The PDK used here is IHP SG13G2 with a modified .lib file: the timing, capacitance and power values were changed, while the .lef, .gds and wire RC files are unchanged. All results below are for the modified .lib, and differ from what the original PDK gives.

--- src/rtl/clock_time_setter.sv ---
`default_nettype none
// ============================================================================
// clock_time_setter : snapshot/edit/commit front end for the 24h BCD clock.
// Optional inactivity timeout: CLOCK_SETTER_TIMEOUT_EN.  Rev 1.0
// ============================================================================
module clock_time_setter #(
  parameter int unsigned TIMEOUT_CYCLES = 1000
) (
  input  logic        CLK,
  input  logic        Reset_n,
  input  logic [23:0] Time_out,
  input  logic        Edit_btn,
  input  logic        Inc_btn,
  input  logic        Dec_btn,
  input  logic        Cancel_btn,
  output logic [23:0] Time_in,
  output logic        Set_time,
  output logic        Editing,
  output logic [1:0]  Field_sel
);

  localparam logic [2:0] S_IDLE   = 3'd0;
  localparam logic [2:0] S_HH     = 3'd1;
  localparam logic [2:0] S_MM     = 3'd2;
  localparam logic [2:0] S_SS     = 3'd3;
  localparam logic [2:0] S_COMMIT = 3'd4;

  logic [2:0]  state_q, state_d;
  logic [23:0] buf_q, buf_d;
  logic [3:0]  prev_q;
  logic        armed_q;
  logic [3:0]  w_btn, w_edges;
  logic        w_in_edit, w_timeout;
  logic        e_cancel, e_edit, e_inc, e_dec;

  if (TIMEOUT_CYCLES < 1) begin : g_bad_timeout
    $error("TIMEOUT_CYCLES must be at least 1");
  end

  function automatic logic [7:0] bcd_step(input logic [7:0] f, input logic [7:0] maxv,
                                          input logic up);
    logic [3:0] t, u;
    t = f[7:4];
    u = f[3:0];
    // With both digits valid, packed BCD compares like the decimal value.
    if (t > 4'd9 || u > 4'd9 || f > maxv) bcd_step = 8'h00;
    else if (up) begin
      if (f == maxv)      bcd_step = 8'h00;
      else if (u == 4'd9) bcd_step = {t + 4'd1, 4'd0};
      else                bcd_step = {t, u + 4'd1};
    end else begin
      if (f == 8'h00)     bcd_step = maxv;
      else if (u == 4'd0) bcd_step = {t - 4'd1, 4'd9};
      else                bcd_step = {t, u - 4'd1};
    end
  endfunction

  // The first clock after reset only loads the history, so a button held
  // across reset release must fall and rise again to act.
  assign w_btn     = {Cancel_btn, Edit_btn, Inc_btn, Dec_btn};
  assign w_edges   = armed_q ? (w_btn & ~prev_q) : 4'b0000;
  assign e_cancel  = w_edges[3];
  assign e_edit    = w_edges[2];
  assign e_inc     = w_edges[1];
  assign e_dec     = w_edges[0];
  assign w_in_edit = (state_q == S_HH) || (state_q == S_MM) || (state_q == S_SS);

`ifdef CLOCK_SETTER_TIMEOUT_EN
  localparam int unsigned CNT_W = (TIMEOUT_CYCLES > 1) ? $clog2(TIMEOUT_CYCLES) : 1;
  logic [CNT_W-1:0] cnt_q, cnt_d;

  assign w_timeout = w_in_edit && (w_edges == 4'b0000) &&
                     (cnt_q == CNT_W'(TIMEOUT_CYCLES - 1));

  always_comb begin
    cnt_d = cnt_q + 1'b1;
    if (!w_in_edit || (w_edges != 4'b0000) || w_timeout) cnt_d = '0;
  end

  always_ff @(posedge CLK or negedge Reset_n) begin
    if (!Reset_n) cnt_q <= '0;
    else          cnt_q <= cnt_d;
  end
`else
  assign w_timeout = 1'b0;
`endif

  always_ff @(posedge CLK or negedge Reset_n) begin
    if (!Reset_n) begin
      state_q <= S_IDLE;
      buf_q   <= 24'h000000;
      prev_q  <= 4'b0000;
      armed_q <= 1'b0;
    end else begin
      state_q <= state_d;
      buf_q   <= buf_d;
      prev_q  <= w_btn;
      armed_q <= 1'b1;
    end
  end

  always_comb begin
    state_d = state_q;
    buf_d   = buf_q;
    case (state_q)
      S_IDLE: begin
        if (e_edit) begin
          buf_d   = Time_out;
          state_d = S_HH;
        end
      end
      S_HH, S_MM, S_SS: begin
        if (e_cancel)       state_d = S_IDLE;
        else if (e_edit)    state_d = (state_q == S_SS) ? S_COMMIT : state_q + 3'd1;
        else if (e_inc ^ e_dec) begin
          case (state_q)
            S_HH:    buf_d[23:16] = bcd_step(buf_q[23:16], 8'h23, e_inc);
            S_MM:    buf_d[15:8]  = bcd_step(buf_q[15:8],  8'h59, e_inc);
            default: buf_d[7:0]   = bcd_step(buf_q[7:0],   8'h59, e_inc);
          endcase
        end
        else if (w_timeout) state_d = S_IDLE;
      end
      default: state_d = S_IDLE;
    endcase
  end

  always_comb begin
    Time_in   = buf_q;
    Set_time  = (state_q == S_COMMIT);
    Editing   = w_in_edit;
    Field_sel = w_in_edit ? state_q[1:0] : 2'd0;
  end

endmodule
`default_nettype wire

--- config.mk ---
export PLATFORM = ihp-sg13g2
export DESIGN_NAME = clock_time_setter
export DESIGN_NICKNAME = d
export VERILOG_FILES = /design/src/rtl/clock_time_setter.sv
export SDC_FILE = /design/constraint.sdc
export NUM_CORES = 1
export LEC_CHECK = 0
export BUFFER_PORTS_ARGS = -buffer_cell sg13g2_buf_2
export CAP_MARGIN = 20
export CORE_UTILIZATION = 57
export CTS_CLUSTER_SIZE = 4
export DETAILED_ROUTE_END_ITERATION = 10
export GPL_ROUTABILITY_DRIVEN = 0
export HOLD_SLACK_MARGIN = 0.08
export LIB_FILES = /design/modified/sg13g2_stdcell_typ_1p20V_25C.lib
export PLACE_DENSITY_LB_ADDON = 0.05
export SLEW_MARGIN = 25
export SYNTH_ARGS = -nofsm -noshare
export SYNTH_HDL_FRONTEND = slang
export SYNTH_SLANG_ARGS = --single-unit
--- constraint.sdc ---
create_clock -name CLK -period 1.9 [get_ports CLK]
set_input_delay 0.19 -clock CLK [delete_from_list [all_inputs] [get_ports CLK]]
set_output_delay 0.19 -clock CLK [all_outputs]
set_load 0.01 [all_outputs]
--- ihp-sg13g2_excerpts/config.mk ---
# Excerpt of ihp-sg13g2/config.mk
# The design's config.mk overrides what is set with ?=.
export DONT_USE_CELLS += \
sg13g2_lgcp_1 \
sg13g2_sighold \
sg13g2_slgcp_1 \
sg13g2_dfrbp_2
export IO_PLACER_V ?= Metal2
export IO_PLACER_H ?= Metal3
export CORE_MARGIN ?= 17.5
export PLACE_DENSITY ?= 0.65
export MIN_ROUTING_LAYER    ?= Metal2
export MAX_ROUTING_LAYER    ?= Metal5
--- ihp-sg13g2_excerpts/tech.lef ---
# Excerpt of ihp-sg13g2/lef/sg13g2_tech.lef
LAYER Metal1
  TYPE ROUTING ;
  DIRECTION HORIZONTAL ;
  PITCH 0.42 ;
  WIDTH 0.16 ;
END Metal1
LAYER Metal2
  TYPE ROUTING ;
  DIRECTION VERTICAL ;
  PITCH 0.48 ;
  WIDTH 0.20 ;
END Metal2
LAYER Metal3
  TYPE ROUTING ;
  DIRECTION HORIZONTAL ;
  PITCH 0.42 ;
  WIDTH 0.20 ;
END Metal3
LAYER Metal4
  TYPE ROUTING ;
  DIRECTION VERTICAL ;
  PITCH 0.48 ;
  WIDTH 0.20 ;
END Metal4
LAYER Metal5
  TYPE ROUTING ;
  DIRECTION HORIZONTAL ;
  PITCH 0.42 ;
  WIDTH 0.20 ;
END Metal5
# Excerpt of ihp-sg13g2/lef/sg13g2_stdcell.lef
SITE CoreSite
  CLASS CORE ;
  SIZE 0.48 BY 3.78 ;
END CoreSite
--- ihp-sg13g2_excerpts/setRC.tcl ---
# Excerpt of ihp-sg13g2/setRC.tcl
# kohm/um and pF/um, for estimates until the routed wires are extracted.
set_layer_rc -layer Metal2 -resistance 2.53519E-03 -capacitance 1.69121E-04
set_layer_rc -layer Metal3 -resistance 1.54329E-03 -capacitance 1.82832E-04
set_layer_rc -layer Metal4 -resistance 6.31424E-04 -capacitance 1.66454E-04
set_layer_rc -layer Metal5 -resistance 6.84051E-04 -capacitance 8.57431E-05
set_wire_rc -signal -resistance 2.07259E-03 -capacitance 1.73072E-04
set_wire_rc -clock -resistance 2.48603E-03 -capacitance 1.44812E-04
--- ihp-sg13g2_excerpts/modified/cells.lib ---
/* modified .lib: these are not the original PDK's values */
/* An excerpt, not the whole library; the values are the modified ones that the flow read. It holds,
   for a selection of cell families, the type with the most total area after synthesis. Some cells
   of the worst setup path after layout are included. Delay tables are given for some arcs of that
   path, cut to the rows and columns near its slews and loads. Where several tables fit an arc's
   edges, the slowest sets its delay; tables that set no delay on this path are left out. The other
   tables are samples, cut to their first index points. Everything else is left out. */
/* /design/modified/sg13g2_stdcell_typ_1p20V_25C.lib (modified) */
library (sg13g2_stdcell_typ_1p20V_25C) {
  delay_model : table_lookup;
  capacitive_load_unit (1,pf);
  leakage_power_unit : "1pW";
  time_unit : "1ns";
  voltage_unit : "1V";
  input_threshold_pct_fall : 50;
  input_threshold_pct_rise : 50;
  nom_voltage : 1.2;
  output_threshold_pct_fall : 50;
  output_threshold_pct_rise : 50;
  slew_lower_threshold_pct_fall : 20;
  slew_lower_threshold_pct_rise : 20;
  slew_upper_threshold_pct_fall : 80;
  slew_upper_threshold_pct_rise : 80;
  power_lut_template (POWER_7x7ds1) {
    variable_1 : input_transition_time;
    variable_2 : total_output_net_capacitance;
  }
  lu_table_template (TIMING_DELAY_7x7ds1) {
    variable_1 : input_net_transition;
    variable_2 : total_output_net_capacitance;
  }
  power_lut_template (passive_POWER_7x1ds1) {
    variable_1 : input_transition_time;
  }
  cell (sg13g2_a21o_1) {
    area : 12.7008;
    pin (X) {
      direction : "output";
      function : "((A1*A2)+B1)";
      timing () {
        related_pin : "B1";
        timing_sense : positive_unate;
        timing_type : combinational;
        when : "(A1 * !A2)";
        cell_fall (TIMING_DELAY_7x7ds1) {
          index_1 ("0.0186, 0.0966, 0.174");
          index_2 ("0.001, 0.0234");
          values ( \
            "0.0612953, 0.105232", \
            "0.083334, 0.127524", \
            "0.0993874, 0.14461" \
          );
        }
      }
    }
    pin (A1) {
      direction : "input";
      capacitance : 0.0033698;
    }
    pin (A2) {
      direction : "input";
      capacitance : 0.0034811;
    }
    pin (B1) {
      direction : "input";
      capacitance : 0.00326322;
    }
  }
  cell (sg13g2_a21oi_1) {
    area : 9.072;
    cell_leakage_power : 95.0159;
    pin (Y) {
      direction : "output";
      function : "!((A1*A2)+B1)";
      timing () {
        related_pin : "A1";
        timing_sense : negative_unate;
        timing_type : combinational;
        cell_fall (TIMING_DELAY_7x7ds1) {
          index_1 ("0.0966, 0.174, 0.3294");
          index_2 ("0.001, 0.0234");
          values ( \
            "0.0466702, 0.119875", \
            "0.0590691, 0.145", \
            "0.076245, 0.184791" \
          );
        }
      }
    }
    pin (A1) {
      direction : "input";
      capacitance : 0.00373726;
    }
    pin (A2) {
      direction : "input";
      capacitance : 0.00378137;
    }
    pin (B1) {
      direction : "input";
      capacitance : 0.00356908;
    }
  }
  cell (sg13g2_and2_1) {
    area : 9.072;
    cell_leakage_power : 101.831;
    pin (X) {
      direction : "output";
      function : "(A*B)";
      timing () {
        related_pin : "A";
        timing_sense : positive_unate;
        timing_type : combinational;
        cell_rise (TIMING_DELAY_7x7ds1) {
          index_1 ("0.0186, 0.0966");
          index_2 ("0.001, 0.0234");
          values ( \
            "0.0424304, 0.0864525", \
            "0.0630318, 0.107677" \
          );
        }
      }
    }
    pin (A) {
      direction : "input";
      capacitance : 0.00274596;
    }
    pin (B) {
      direction : "input";
      capacitance : 0.00273901;
    }
  }
  cell (sg13g2_buf_1) {
    area : 7.2576;
    cell_leakage_power : 99.2853;
    pin (X) {
      direction : "output";
      function : "A";
      timing () {
        related_pin : "A";
        timing_sense : positive_unate;
        timing_type : combinational;
        cell_rise (TIMING_DELAY_7x7ds1) {
          index_1 ("0.0186, 0.0966");
          index_2 ("0.001, 0.0234, 0.039, 0.0648");
          values ( \
            "0.0258445, 0.0599638, 0.0826233, 0.120026", \
            "0.0431466, 0.0775986, 0.100295, 0.137639" \
          );
        }
      }
    }
    pin (A) {
      direction : "input";
      capacitance : 0.00255763;
    }
  }
  cell (sg13g2_dfrbpq_1) {
    area : 48.9888;
    cell_leakage_power : 433.939;
    pin (Q) {
      direction : "output";
      function : "IQ";
      timing () {
        related_pin : "CLK";
        timing_sense : non_unate;
        timing_type : rising_edge;
        cell_rise (TIMING_DELAY_7x7ds1) {
          index_1 ("0.0186, 0.0966");
          index_2 ("0.0234, 0.039, 0.0648");
          values ( \
            "0.130718, 0.156274, 0.198678", \
            "0.153224, 0.178849, 0.221041" \
          );
        }
      }
    }
    pin (CLK) {
      direction : "input";
      capacitance : 0.00354519;
      internal_power () {
        rise_power (passive_POWER_7x1ds1) {
          index_1 ("0.0186, 0.0966");
          values ( \
            "0.0107154, 0.0103407" \
          );
        }
      }
    }
    pin (D) {
      direction : "input";
      capacitance : 0.00181711;
    }
    pin (RESET_B) {
      direction : "input";
      capacitance : 0.00651092;
    }
    ff (IQ,IQN) {
      clear : "RESET_B'";
      clocked_on : "CLK";
      next_state : "D";
    }
  }
  cell (sg13g2_inv_1) {
    area : 5.4432;
    cell_leakage_power : 32.7617;
    pin (Y) {
      direction : "output";
      function : "!(A)";
      timing () {
        related_pin : "A";
        timing_sense : negative_unate;
        timing_type : combinational;
        cell_rise (TIMING_DELAY_7x7ds1) {
          index_1 ("0.0186, 0.0966");
          index_2 ("0.001, 0.0234");
          values ( \
            "0.0115162, 0.0475423", \
            "0.0223067, 0.0713322" \
          );
        }
      }
    }
    pin (A) {
      direction : "input";
      capacitance : 0.00260938;
    }
  }
  cell (sg13g2_mux2_1) {
    area : 18.144;
    cell_leakage_power : 137.95;
    pin (X) {
      direction : "output";
      function : "(!S*A0)+(S*A1)";
      timing () {
        related_pin : "A0";
        timing_sense : positive_unate;
        timing_type : combinational;
        cell_rise (TIMING_DELAY_7x7ds1) {
          index_1 ("0.0186, 0.0966, 0.174");
          index_2 ("0.001, 0.0234");
          values ( \
            "0.0567666, 0.107509", \
            "0.0822841, 0.133266", \
            "0.0996486, 0.151272" \
          );
        }
      }
      internal_power () {
        related_pin : "S";
        rise_power (POWER_7x7ds1) {
          index_1 ("0.0186, 0.0966");
          index_2 ("0.001, 0.0234");
          values ( \
            "0.008986, 0.0093628", \
            "0.00889558, 0.00925326" \
          );
        }
      }
    }
    pin (A0) {
      direction : "input";
      capacitance : 0.00275274;
    }
    pin (A1) {
      direction : "input";
      capacitance : 0.00285576;
    }
    pin (S) {
      direction : "input";
      capacitance : 0.00499981;
    }
  }
  cell (sg13g2_nand3_1) {
    area : 9.072;
    cell_leakage_power : 63.6449;
    pin (Y) {
      direction : "output";
      function : "!(A*B*C)";
    }
    pin (A) {
      direction : "input";
      capacitance : 0.00359971;
    }
    pin (B) {
      direction : "input";
      capacitance : 0.00376186;
    }
    pin (C) {
      direction : "input";
      capacitance : 0.00372396;
    }
  }
  cell (sg13g2_nand3b_1) {
    area : 12.7008;
    pin (Y) {
      direction : "output";
      function : "!(!A_N*B*C)";
      timing () {
        related_pin : "C";
        timing_sense : negative_unate;
        timing_type : combinational;
        cell_fall (TIMING_DELAY_7x7ds1) {
          index_1 ("0.0186, 0.0966, 0.174");
          index_2 ("0.001, 0.0234, 0.039");
          values ( \
            "0.0475854, 0.155086, 0.228726", \
            "0.0673251, 0.179291, 0.253326", \
            "0.0805247, 0.199892, 0.274891" \
          );
        }
      }
    }
    pin (A_N) {
      direction : "input";
      capacitance : 0.0027782;
    }
    pin (B) {
      direction : "input";
      capacitance : 0.00371636;
    }
    pin (C) {
      direction : "input";
      capacitance : 0.0037373;
    }
  }
  cell (sg13g2_nor2_1) {
    area : 7.2576;
    cell_leakage_power : 58.0465;
    pin (Y) {
      direction : "output";
      function : "!(A+B)";
    }
    pin (A) {
      direction : "input";
      capacitance : 0.00386166;
    }
    pin (B) {
      direction : "input";
      capacitance : 0.00370721;
    }
  }
  cell (sg13g2_nor3_1) {
    area : 9.072;
    pin (Y) {
      direction : "output";
      function : "!(A+B+C)";
      timing () {
        related_pin : "C";
        timing_sense : negative_unate;
        timing_type : combinational;
        cell_fall (TIMING_DELAY_7x7ds1) {
          index_1 ("0.0966, 0.174, 0.3294");
          index_2 ("0.001, 0.0234");
          values ( \
            "0.0331964, 0.0836101", \
            "0.0418672, 0.107651", \
            "0.0526388, 0.14343" \
          );
        }
      }
    }
    pin (A) {
      direction : "input";
      capacitance : 0.00382394;
    }
    pin (B) {
      direction : "input";
      capacitance : 0.00383827;
    }
    pin (C) {
      direction : "input";
      capacitance : 0.00368143;
    }
  }
  cell (sg13g2_o21ai_1) {
    area : 9.072;
    cell_leakage_power : 83.5824;
    pin (Y) {
      direction : "output";
      function : "!((A1+A2)*B1)";
      timing () {
        related_pin : "A1";
        timing_sense : negative_unate;
        timing_type : combinational;
        cell_rise (TIMING_DELAY_7x7ds1) {
          index_1 ("0.0186, 0.0966");
          index_2 ("0.001, 0.0234");
          values ( \
            "0.0320839, 0.107341", \
            "0.0457672, 0.122895" \
          );
        }
      }
      internal_power () {
        related_pin : "B1";
        rise_power (POWER_7x7ds1) {
          index_1 ("0.0186, 0.0966, 0.174");
          index_2 ("0.001, 0.0234, 0.039");
          values ( \
            "0.00252016, 0.0032844, 0.00327306", \
            "0.00229194, 0.00293317, 0.00299116", \
            "0.00251259, 0.00271791, 0.00292082" \
          );
        }
      }
    }
    pin (A1) {
      direction : "input";
      capacitance : 0.00461902;
    }
    pin (A2) {
      direction : "input";
      capacitance : 0.00457662;
    }
    pin (B1) {
      direction : "input";
      capacitance : 0.00439719;
    }
  }
  cell (sg13g2_or2_1) {
    area : 9.072;
    cell_leakage_power : 117.193;
    pin (X) {
      direction : "output";
      function : "(A+B)";
      timing () {
        related_pin : "A";
        timing_sense : positive_unate;
        timing_type : combinational;
        cell_rise (TIMING_DELAY_7x7ds1) {
          index_1 ("0.0186, 0.0966, 0.174");
          index_2 ("0.001, 0.0234");
          values ( \
            "0.0281833, 0.0611705", \
            "0.0467652, 0.080014", \
            "0.0587485, 0.092432" \
          );
        }
      }
    }
    pin (A) {
      direction : "input";
      capacitance : 0.00313531;
    }
    pin (B) {
      direction : "input";
      capacitance : 0.00291734;
    }
  }
  cell (sg13g2_tiehi) {
    area : 7.2576;
    cell_leakage_power : 47.6142;
    pin (L_HI) {
      direction : "output";
      function : "1";
    }
  }
  cell (sg13g2_xnor2_1) {
    area : 14.5152;
    cell_leakage_power : 136.337;
    pin (Y) {
      direction : "output";
      function : "!(A^B)";
      timing () {
        related_pin : "A";
        timing_sense : non_unate;
        timing_type : combinational;
        cell_rise (TIMING_DELAY_7x7ds1) {
          index_1 ("0.0186, 0.0966, 0.174");
          index_2 ("0.001, 0.0234");
          values ( \
            "0.0375333, 0.128626", \
            "0.0565371, 0.150822", \
            "0.0683426, 0.169993" \
          );
        }
      }
    }
    pin (A) {
      direction : "input";
      capacitance : 0.00556557;
    }
    pin (B) {
      direction : "input";
      capacitance : 0.00503743;
    }
  }
}
Results with the modified .lib:
The excerpt's cells in the synthesized netlist
instances and area
  cell                           number  area (sq um)
  dfrbpq_1                       32      1,567.6
  mux2_1                         18      326.6
  o21ai_1                        34      308.4
  a21oi_1                        20      181.4
  nand3_1                        20      181.4
  inv_1                          24      130.6
  nor2_1                         16      116.1
  a21o_1                         9       114.3
  and2_1                         12      108.9
  buf_1                          11      79.8
  nor3_1                         8       72.6
  xnor2_1                        5       72.6
  nand3b_1                       5       63.5
  or2_1                          7       63.5
  tiehi                          1       7.3
  types not in the excerpt (21)  96      1,079.3
  all cells                      318     4,474.0

Cell delays on the worst setup path of the routed design
Loads are pin plus wire capacitance. Wire resistance can move a delay away from a plain table lookup.

launch
  path type = register to register
  clock arrival at the launching flip-flop = 0.1098 ns

arcs
  cell      timing arc  edges       input wire delay (ns)  input slew (ns)  output load (pF)  arc delay (ns)
  dfrbpq_1  CLK->Q      rise->rise  0.0000                 0.0209           0.0304            0.1428
  buf_1     A->X        rise->rise  0.0001                 0.0761           0.0340            0.0882
  nand3b_1  C->Y        rise->fall  0.0003                 0.0750           0.0235            0.1730
  nor3_1    C->Y        fall->rise  0.0003                 0.1681           0.0164            0.1716
  nor3_1    C->Y        rise->fall  0.0001                 0.1721           0.0049            0.0529
  a221oi_1  B2->Y       fall->rise  0.0000                 0.0358           0.0255            0.2256
  a21oi_1   A1->Y       rise->fall  0.0003                 0.2519           0.0043            0.0822
  a21o_1    B1->X       fall->fall  0.0000                 0.0564           0.0030            0.0758

at the end point
  arrival = 1.1229 ns
  data required time = 1.9432 ns
  setup slack = 0.8203 ns

Results with the modified .lib:
==> implementation parameters <==
Parameter                              Value

Placed design
  Total cell area at the placement stage    0.00497 mm²
  Half-perimeter wire length after placement    7460 µm
  Port-buffer cells    57

Global route
  Gr ovfl total    0
  First-pass GRT wire length    15200 µm
  Via count of the first global-routing pass    2448
  Maximum number of pins on one net before global-route repair    9
  Number of antenna violations at the first check in global routing    0
  GRT Total Usage    8.63%

Yosys
  Net count after synthesis    348
  Synth Cell Area    0.00447 mm²
  Unique masters post-synth    36
  Most frequent cell after synthesis    o21ai_1
  Synth cell count leaders    o21ai_1, dfrbpq_1, inv_1
  Synth top area share    35.0%
  Largest cells by area after synthesis    dfrbpq_1, mux2_1, o21ai_1
  Largest area contributor in the synthesized netlist    dfrbpq_1
  Main synth FF type    dfrbpq_1
  Syn Inst Count    318
  Yosys warnings    1
  Sequential share of the synthesized area    35.0%
  Average cell area after synthesis    14.1 µm²
  Flip-flop and latch count after synthesis    32

Worst setup path
  Worst Path Arrival    1.12 ns
  Crit Path Class    reg -> reg
  Endpoint required time on the critical path    1.94 ns
  Cell mode on critical path    nor3_1
  Startpoint type of the worst setup path    flop
  Buf+Inv Stages, Crit Path    1
  Cell-by-cell trace of the critical path    buf_1 -> nand3b_1 -> nor3_1 -> nor3_1 -> a221oi_1 -> a21oi_1 -> a21o_1
  Max stage delay cell, worst path    a221oi_1
  Delay contributed by the slowest stage of the critical path    0.23 ns
  Largest delay contributor family on the critical path    simple AND/OR/NAND/NOR gates
  Crit-path max FO    7
  Sort of element at the end of the critical path    flop

CTS
  # hold bufs at CTS    0
  Maximum root-to-sink buffer count    2
  Clock latency on the worst-skew pair    0.11 ns
  CTS tree    built
  H-tree Lvls    3
  Number of sinks driven by the clock tree    32
  Clock root buffer master    buf_4
  Resized Gates After CTS    0
  Number of clock buffers inserted by TritonCTS    9
  Clock transition time at the flip-flop clock pins of the worst setup and hold paths    0.02 ns
  Number of buffers inserted by post-CTS setup repair    0

Floorplanning
  Floorplan row count    23
  Die H    124 µm
  Overall die area    0.0153 mm²
  I/O pin cnt    58
  Core box area    0.00768 mm²
  Number of well-tap cells placed    0
  X dimension of the die    124 µm
  Initial cell density of the core    58.3%

Timing
  Headroom to the max-slew limit    87.3%
  Slew at the pin closest to its max-slew limit    0.318 ns
  Min Clock Period, post-route    1.08 ns
  Final setup TNS    0 ns
  Skew final    0.00227 ns
  RSZ-0062 raised after global routing    no
  Total count of hold-check failures in the final report    0
  Number of slew-limit violations in the final report    0
  # setup viols final    0
  Achievable frequency    926 MHz
  Final period utilization    56.8%
  Max-fanout violation count    0

Pwr
  Worst IR Drop VDD    8.72 mV
  Total power density per cell area    710 mW/mm²
  Leak Pwr    145 nW

Drt
  Antenna violation net count after detailed routing    0
  Via-per-instance ratio    6.37
  First-pass DRT Iterations    6
  Count of unresolved DRC violations after routing    0
  Via count of the routed design    2496
  Final Routed Wirelength    9460 µm
  WL per Instance    24.1 µm
  First DRT Iteration DRCs    167

Final layout
  Synthesis-to-layout area growth    14.0%
  Layout Cell Area excl Fill    0.00510 mm²
  Number of nets in the layout    424
  Antenna diode instance count    0
  Layout cell share with drive strength beyond 1    19.1%

Flow run
  Max-capacitance violation count    0

Run status
  Outcome    finished, final reports clean

Min path
  Hold Path Class    in -> reg
layer usage:
metal,wire (µm),up-vias,track usage [%]
Metal2,5170,1110,23.3
Metal5,13,-,0
Metal4,314,4,0
Metal3,3960,79,12.6
Metal1,-,1303,-
report_power, final:
part / switching, W / internal (W)
combinational: 0.00105 / 0.000791
clock: 0.000183 / 0.000159
sequential: 0.000224 / 0.00122
total: 0.00145 / 0.00217
cell type report:
class	count	area (µm²)
inverters	25	142
clock buffers	9	131
repair buffers	83	706
flip-flops and latches	32	1570
multi-input cells	242	2550
tie cells	1	7.26
fillers	441	2580
final timing paths:
path	start	end	slack, ns	cells after the start
min	Cancel_btn	prev_q[3]	0.13	1
min reg2reg	Time_in[7]	Time_in[7]	0.19	2
max reg2reg	armed_q	Time_in[13]	0.82	7
max in group asynchronous	Reset_n	Time_in[17]	1.42	3
min in group asynchronous	Reset_n	Time_in[10]	0.19	1
max	armed_q	Time_in[13]	0.82	7
metrics by stage:
stage               power (W)  worst slack, ns  util [%]  hold slack [ns]  std cells
finish                0.00362            0.820      66.4            0.131        392
global route          0.00387            0.717      66.4            0.120        392
CTS                   0.00363            0.827      66.4            0.125        392
detailed placement    0.00327            0.832      64.7            0.192        383
global placement      0.00326            0.867      64.7            0.188        383
floorplan             0.00283             1.03         -            0.189        318
cell families (layout without fill, tap and decap cells):
| family | count (synthesis) | after routing | share of synthesized area [%] |
|---|---|---|---|
| other cells | 1 | 1 | 0.162 |
| compound gates | 80 | 80 | 18.4 |
| xor+xnor | 8 | 8 | 2.60 |
| simple gates | 135 | 135 | 28.2 |
| flops | 32 | 32 | 35.0 |
| mux | 19 | 19 | 7.75 |
| buf+inv | 43 | 117 | 7.83 |
placed cells by master, fill, tap and decap left out, types with 9 or more instances in the layout:
| master | instances |
|---|---|
| nand2_1 | 21 |
| nand3_1 | 20 |
| buf_4 | 9 |
| mux2_1 | 18 |
| dfrbpq_1 | 32 |
| nand2b_1 | 9 |
| inv_1 | 24 |
| buf_2 | 57 |
| buf_1 | 26 |
| a21o_1 | 9 |
| and2_1 | 12 |
| nand4_1 | 11 |
| o21ai_1 | 34 |
| a21oi_1 | 20 |
| nor2_1 | 16 |
registers in the layout (all words and copies together) (netlist names):
signal and cells:
Time_in 24, prev_q 4, state_q 3, armed_q 1
No activity file was read; power rests on OpenSTA's default activity.
